===== config.mk =====
export PLATFORM = asap7
export DESIGN_NAME = tilelink_initiator
export DESIGN_NICKNAME = d
export VERILOG_FILES = /design/src/rtl/tilelink_initiator_pkg.sv /design/src/rtl/tilelink_initiator.sv
export SDC_FILE = /design/constraint.sdc
export NUM_CORES = 1
export LEC_CHECK = 0
export BUFFER_PORTS_ARGS = -buffer_cell BUFx4_ASAP7_75t_R
export CAP_MARGIN = 10
export CORE_ASPECT_RATIO = 1.5
export CORE_MARGIN = 1
export CORE_UTILIZATION = 50
export CORNER = TC
export CTS_CLUSTER_SIZE = 24
export DETAILED_ROUTE_END_ITERATION = 7
export PLACE_DENSITY = 0.82
export SYNTH_ARGS = -nofsm -noshare
export SYNTH_HDL_FRONTEND = slang
export SYNTH_SLANG_ARGS = --single-unit

===== constraint.sdc =====
# times in ps, capacitances in fF
create_clock -name clock -period 290 [get_ports clock]
set_input_delay 14.5 -clock clock [delete_from_list [all_inputs] [get_ports clock]]
set_output_delay 14.5 -clock clock [all_outputs]
set_load 2 [all_outputs]

===== src/rtl/tilelink_initiator_pkg.sv =====
// TileLink-UL shared types: A/D channel structs, opcodes and the initiator state enum.
// Latency: n/a (types only).
// Backpressure: n/a (types only).
//
// Ports: none. Imported by the initiator, by monitors and by benches that
// need to decode bus fields or the initiator state.
package tilelink_initiator_pkg;

  // A-channel opcodes used by TL-UL initiators.
  typedef enum logic [2:0] {
    PutFullData    = 3'd0,
    PutPartialData = 3'd1,
    Get            = 3'd4
  } tl_a_op_e;

  // D-channel opcodes returned by TL-UL responders.
  typedef enum logic [2:0] {
    AccessAck     = 3'd0,
    AccessAckData = 3'd1
  } tl_d_op_e;

  // Initiator-driven bundle. a_ready is the initiator's readiness to take a
  // D beat; this initiator always has room for its single response.
  typedef struct packed {
    logic        a_valid;
    tl_a_op_e    a_opcode;
    logic [2:0]  a_param;
    logic [1:0]  a_size;
    logic [7:0]  a_source;
    logic [31:0] a_address;
    logic [3:0]  a_mask;
    logic [31:0] a_data;
    logic        a_ready;
  } tilelink_a;

  // Responder-driven bundle. d_ready is the responder's readiness to take an
  // A beat.
  typedef struct packed {
    logic        d_valid;
    tl_d_op_e    d_opcode;
    logic [2:0]  d_param;
    logic [1:0]  d_size;
    logic [7:0]  d_source;
    logic [31:0] d_data;
    logic        d_error;
    logic        d_ready;
  } tilelink_d;

  typedef enum logic [1:0] {
    IDLE = 2'd0,
    REQ  = 2'd1,
    WAIT = 2'd2,
    RESP = 2'd3
  } tl_init_state_e;

  // Full-word writes use PutFullData; any partial lane mask needs PutPartialData.
  function automatic tl_a_op_e put_opcode(input logic [3:0] mask);
    tl_a_op_e op;
    if (mask == 4'hF) op = PutFullData;
    else              op = PutPartialData;
    return op;
  endfunction

endpackage


===== src/rtl/tilelink_initiator.sv =====
// Single-outstanding TL-UL initiator: command/response handshake in, one A request out, waits for D.
// Latency: cmd accept edge 0 -> a_valid cycle 1 -> (zero-wait responder) rsp_valid cycle 3; timeout forces rsp after TIMEOUT cycles.
// Backpressure: cmd_ready only in IDLE; A held until d_ready; RESP holds until rsp_ready; late D beats are dropped.
//
// Ports:
//   clock, reset_n                 clock and async active-low reset
//   cmd_valid/cmd_ready            command handshake (write, addr, data, mask)
//   rsp_valid/rsp_ready            response handshake (data, error, timeout flag)
//   bus_tla                        registered TL-UL A-channel bundle
//   tick_tld                       TL-UL D-channel bundle from the responder
module tilelink_initiator
  import tilelink_initiator_pkg::*;
#(
  parameter int unsigned TIMEOUT   = 16,
  parameter logic [7:0]  SOURCE_ID = 8'd0
) (
  input  logic        clock,
  input  logic        reset_n,
  input  logic        cmd_valid,
  output logic        cmd_ready,
  input  logic        cmd_write,
  input  logic [31:0] cmd_addr,
  input  logic [31:0] cmd_data,
  input  logic [3:0]  cmd_mask,
  output logic        rsp_valid,
  input  logic        rsp_ready,
  output logic [31:0] rsp_data,
  output logic        rsp_error,
  output logic        rsp_timeout,
  output tilelink_a   bus_tla,
  input  tilelink_d   tick_tld
);

  localparam int CW = $clog2(TIMEOUT + 1);
  localparam logic [CW-1:0] CNT_LAST = CW'(TIMEOUT - 1);

  localparam tilelink_a A_RESET = '{
    a_valid:   1'b0,
    a_opcode:  Get,
    a_param:   3'd0,
    a_size:    2'd2,
    a_source:  SOURCE_ID,
    a_address: 32'd0,
    a_mask:    4'd0,
    a_data:    32'd0,
    a_ready:   1'b1
  };

  tl_init_state_e state_q, state_d;
  tilelink_a      a_q, a_d;
  logic           rsp_valid_q, rsp_valid_d;
  logic [31:0]    rsp_data_q, rsp_data_d;
  logic           rsp_error_q, rsp_error_d;
  logic           rsp_timeout_q, rsp_timeout_d;
  logic [CW-1:0]  cnt_q, cnt_d;
  // Held low through reset and the first edge after release, so a command
  // cannot be taken while the block is still coming out of reset.
  logic           live_q;
  logic           cnt_hit;
  logic           to_fire;

  assign cnt_hit = (cnt_q == CNT_LAST);

  always_comb begin
    state_d       = state_q;
    a_d           = a_q;
    rsp_valid_d   = rsp_valid_q;
    rsp_data_d    = rsp_data_q;
    rsp_error_d   = rsp_error_q;
    rsp_timeout_d = rsp_timeout_q;
    cnt_d         = cnt_q;
    to_fire       = 1'b0;

    unique case (state_q)
      IDLE: begin
        if (cmd_valid && cmd_ready) begin
          a_d.a_address = cmd_addr;
          a_d.a_size    = 2'd2;
          a_d.a_valid   = 1'b1;
          if (cmd_write) begin
            a_d.a_opcode = put_opcode(cmd_mask);
            a_d.a_mask   = cmd_mask;
            a_d.a_data   = cmd_data;
          end else begin
            a_d.a_opcode = Get;
            a_d.a_mask   = 4'hF;
            a_d.a_data   = 32'd0;
          end
          cnt_d   = '0;
          state_d = REQ;
        end
      end
      REQ: begin
        // A request stalled past the budget is abandoned like a missing response.
        if (cnt_hit) begin
          to_fire = 1'b1;
        end else begin
          cnt_d = cnt_q + CW'(1);
          if (tick_tld.d_ready) begin
            a_d.a_valid = 1'b0;
            state_d     = WAIT;
          end
        end
      end
      WAIT: begin
        // A real response on the deadline cycle beats the timeout.
        if (tick_tld.d_valid) begin
          rsp_valid_d   = 1'b1;
          rsp_data_d    = tick_tld.d_data;
          rsp_error_d   = tick_tld.d_error;
          rsp_timeout_d = 1'b0;
          state_d       = RESP;
        end else if (cnt_hit) begin
          to_fire = 1'b1;
        end else begin
          cnt_d = cnt_q + CW'(1);
        end
      end
      RESP: begin
        if (rsp_ready) begin
          rsp_valid_d = 1'b0;
          state_d     = IDLE;
        end
      end
      default: state_d = IDLE;
    endcase

    if (to_fire) begin
      a_d.a_valid   = 1'b0;
      rsp_valid_d   = 1'b1;
      rsp_data_d    = 32'd0;
      rsp_error_d   = 1'b1;
      rsp_timeout_d = 1'b1;
      state_d       = RESP;
    end
  end

  always_ff @(posedge clock or negedge reset_n) begin
    if (!reset_n) begin
      state_q       <= IDLE;
      a_q           <= A_RESET;
      rsp_valid_q   <= 1'b0;
      rsp_data_q    <= 32'd0;
      rsp_error_q   <= 1'b0;
      rsp_timeout_q <= 1'b0;
      cnt_q         <= '0;
      live_q        <= 1'b0;
    end else begin
      state_q       <= state_d;
      a_q           <= a_d;
      rsp_valid_q   <= rsp_valid_d;
      rsp_data_q    <= rsp_data_d;
      rsp_error_q   <= rsp_error_d;
      rsp_timeout_q <= rsp_timeout_d;
      cnt_q         <= cnt_d;
      live_q        <= 1'b1;
    end
  end

  assign cmd_ready   = live_q && (state_q == IDLE);
  assign bus_tla     = a_q;
  assign rsp_valid   = rsp_valid_q;
  assign rsp_data    = rsp_data_q;
  assign rsp_error   = rsp_error_q;
  assign rsp_timeout = rsp_timeout_q;

  // D opcode, param, size and source carry nothing this single-outstanding
  // initiator needs.
  logic unused_d;
  assign unused_d = ^{tick_tld.d_opcode, tick_tld.d_param, tick_tld.d_size,
                      tick_tld.d_source};

endmodule


==> flow_metrics.py <==
metrics = {
    "yosys": {
        "yosysTopAreaCell": "DFFASRHQNx1",
        "ys_warn_count": 1,
        "synth.distinct_cells": 28,
        "synth.avg_cell_area_um2": 0.142,
        "synthCells": 538,
        "synth.area.top_cells": "DFFASRHQNx1 57%, AO21x1 8.4%, INVx1 6.7%, OA211x2 5.4%, NAND2x1 4.9%",
        "ys_seq_elements": 114,
        "synth-seq-area-share": 0.567,
        "syn_area_um2": 76.2,
        "synth_top_area_frac": 0.567,
    },
    "power": {
        "power_frac_clock": 0.204,
        "internal-power_mw": 1.76,
        "p_comb_frac": 0.469,
        "switchingPower_mw": 0.856,
        "peakVddDrop_mv": 9.32,
        "p_leak_nw": 104,
        "switching_share": 0.328,
        "power_frac_seq": 0.327,
        "p_per_area_nw_per_um2": 20300,
    },
    "global_routing": {
        "grt_usage": 0.132,
        "first_global_vias": 6992,
        "grt_overflow": 0,
        "grt_first_pass_wirelength_um": 3530,
        "grt_max_degree": 67,
    },
    "sta": {
        "setup_viol": 23,
        "worstMarginPinSlew_ps": 237,
        "finalHoldViolations": 0,
        "fin_ws_ps": -7.74,
        "relSlewSlack": 0.261,
        "fmax_mhz": 3360,
        "drv_slew": 0,
        "finalCritPeriodShare": 1.03,
        "min_period_ps": 298,
        "clock_skew_ps": 4.64,
    },
    "cts": {
        "cts_sinks": 114,
        "numCtsBuffers": 17,
        "cts_tree": "built",
        "cts_htree_levels": 4,
        "clockBufferDepth": 2,
        "cts_root_buf": "BUFx4",
        "clkLatencyLatePin_ps": 82,
        "clk_pin_slew_ps": 13,
    },
    "route": {
        "viasPerCell": 6.04,
        "ant_nets": 0,
        "first_iter_violations": 205,
        "drc": 0,
        "totalWireLength_um": 2460,
        "m3_length_um": 1310,
        "avgRoutedWirePerCell_um": 1.98,
        "routed-wl-m4_um": 311,
        "wl_m2_um": 702,
        "firstDrtPassIters": 4,
        "route.vias.total": 7507,
    },
    "critical_path": {
        "path_depth": 6,
        "ff2ff_path_depth": 6,
        "start_kind": "register",
        "worstSetupEndpointType": "register",
        "cpPeakStageDelay_ps": 74,
        "critical_path_class": "register to register",
        "crit_start": "state_q[0]",
        "worstPathRequired_ps": 351,
        "critPathArrivalTime_ps": 359,
        "critPathTopFamily": "buffers and inverters",
        "worstPathCellList": "BUFx3 > AND4x1 > BUFx10 > AND3x1 > BUFx2 > AO21x1",
        "r2r-start": "state_q[0]",
        "crit_path_top_delay_cell": "DFFASRHQNx1",
        "cp_num_buf_inv": 3,
        "crit_fanout": 66,
    },
    "final_layout": {
        "area_delta_synth_final_pct": 68.9,
        "drive_gt1_frac": 0.526,
        "fillers": 494,
        "insertedDiodeCount": 0,
        "final_nets": 1245,
        "fin_cells": 1243,
        "design_area_um2": 129,
    },
    "placed_design": {
        "dpl_cell_area_um2": 105,
        "portBuffers": 214,
        "dp_hpwl_um": 1410,
        "place_ws_ps": 15.0,
        "place_congestion": 0.585,
        "dpl.cell_count": 959,
    },
    "run_status": {
        "status": "finished with violations",
        "violations": "negative setup slack",
    },
    "floorplan": {
        "core_area_um2": 149,
        "die_width_um": 12.1,
        "rows": 55,
        "initial_utilization": 0.511,
        "die_y_um": 17.1,
        "ios": 246,
        "design.die.area_um2": 207,
    },
    "hold_path": {
        "hold_start": "tick_tld[50]",
        "holdPathStages": 5,
        "hold_class": "input port to register",
    },
    "run": {
        "maxCapViolations": 0,
    },
}
[flip-flops by register name (all words and copies together) (netlist names)]
signal,flops
state_q,2
rsp_data,32
live_q,1
cnt_q,5
rsp_valid,1
rsp_error,1
bus_tla,71
rsp_timeout,1
[synth_stat cells, drive strengths merged]
cell and count:
AND2 33, AOI22 1, TIELO 1, INV 118, AO21 74, OR2 2, OR3 12, TIEHI 1
AOI21 2, AND4 3, OA211 35, BUF 46, NOR2 4, AO22 1, OA21 6, OR4 2
OAI21 2, AND3 36, DFFASRHQN 114, NAND2 44, XOR2 1
[placed cells by master (no fill, tap or decap), types with 3 or more instances in the layout]
cell type / count
BUFx2: 250
BUFx4: 215
INVx1: 117
TIEHIx1: 117
DFFASRHQNx1: 114
AO21x1: 73
NAND2x1: 42
AND3x1: 35
OA211x2: 35
AND2x2: 33
BUFx10: 22
BUFx3: 15
TIELOx1: 13
OR3x1: 11
OA21x2: 6
NOR2x1: 4
AND4x1: 3
INVx3: 3
BUFx6f: 3
[power groups by stage]
stage	combinational, mW	sequential, mW	clock [mW]
floorplan	0.661	0.840	0
global placement	1.09	0.854	0
detailed placement	1.11	0.859	0
CTS	1.16	0.850	0.534
global route	1.27	0.863	0.549
finish	1.23	0.853	0.534
[kinds of logic after synthesis]
logic type                synth area share
AOI/OAI and AO/OA                    0.156
other                              0.00115
DFF                                  0.567
xor gates and xnor gates           0.00210
and+or+nand+nor                      0.158
buffers and inverters                0.115
[cell type report]
class	instances	area (um2)	area share
clock buffer	25	4.68	0.0364
clock inverter	6	0.496	0.00385
inverter	118	5.18	0.0402
multi-input combinational	258	24.2	0.188
sequential	114	43.2	0.336
tap	110	3.21	0.0249
tie	130	5.69	0.0442
timing repair buffer	482	42.1	0.327
[metal layers]
metal / global-route usage / part of all wire / vias up
M2: 0.253 / 0.29 / 3959
M1: - / - / 2710
M6: 0 / 0 / 0
M7: 0 / 0 / -
M3: 0.281 / 0.53 / 683
M5: 0.0553 / 0.057 / 0
M4: 0.0573 / 0.13 / 155
[stage by stage]
stage / total power [mW] / TNS, ps / utilization / hold WS, ps
global placement: 1.95 / 0 / 0.704 / 41.7
floorplan: 1.50 / 0 / - / -12.2
global route: 2.68 / -1.32 / 0.863 / 1.13
detailed placement: 1.97 / 0 / 0.704 / 40.8
finish: 2.61 / -60.8 / 0.863 / 4.25
CTS: 2.55 / 0 / 0.836 / -23.6
[tightest hold or removal path: cells and delay by family]
kind                   cells  cell delay (ps)
AOI/OAI and AO/OA          1               19
buffers and inverters      2               37
and+or+nand+nor            2               27
[path summary, 6_finish.rpt]
path / to / slack (ps)
max in group asynchronous: bus_tla[84] / 127
setup reg to reg: bus_tla[7] / -8
setup / recovery: bus_tla[7] / -8
min in group asynchronous: bus_tla[41] / 8
hold / removal: cnt_q[0] / 4
hold reg to reg: bus_tla[82] / 60
[what timing repair did]
item | CTS | global route
gates resized for setup | 0 | 1
hold buffers | 199 | 49
setup endpoints to repair | 0 | 14
hold endpoints to repair | 158 | 34
setup buffers | 0 | 5
No activity file was read; power rests on OpenSTA's default activity.
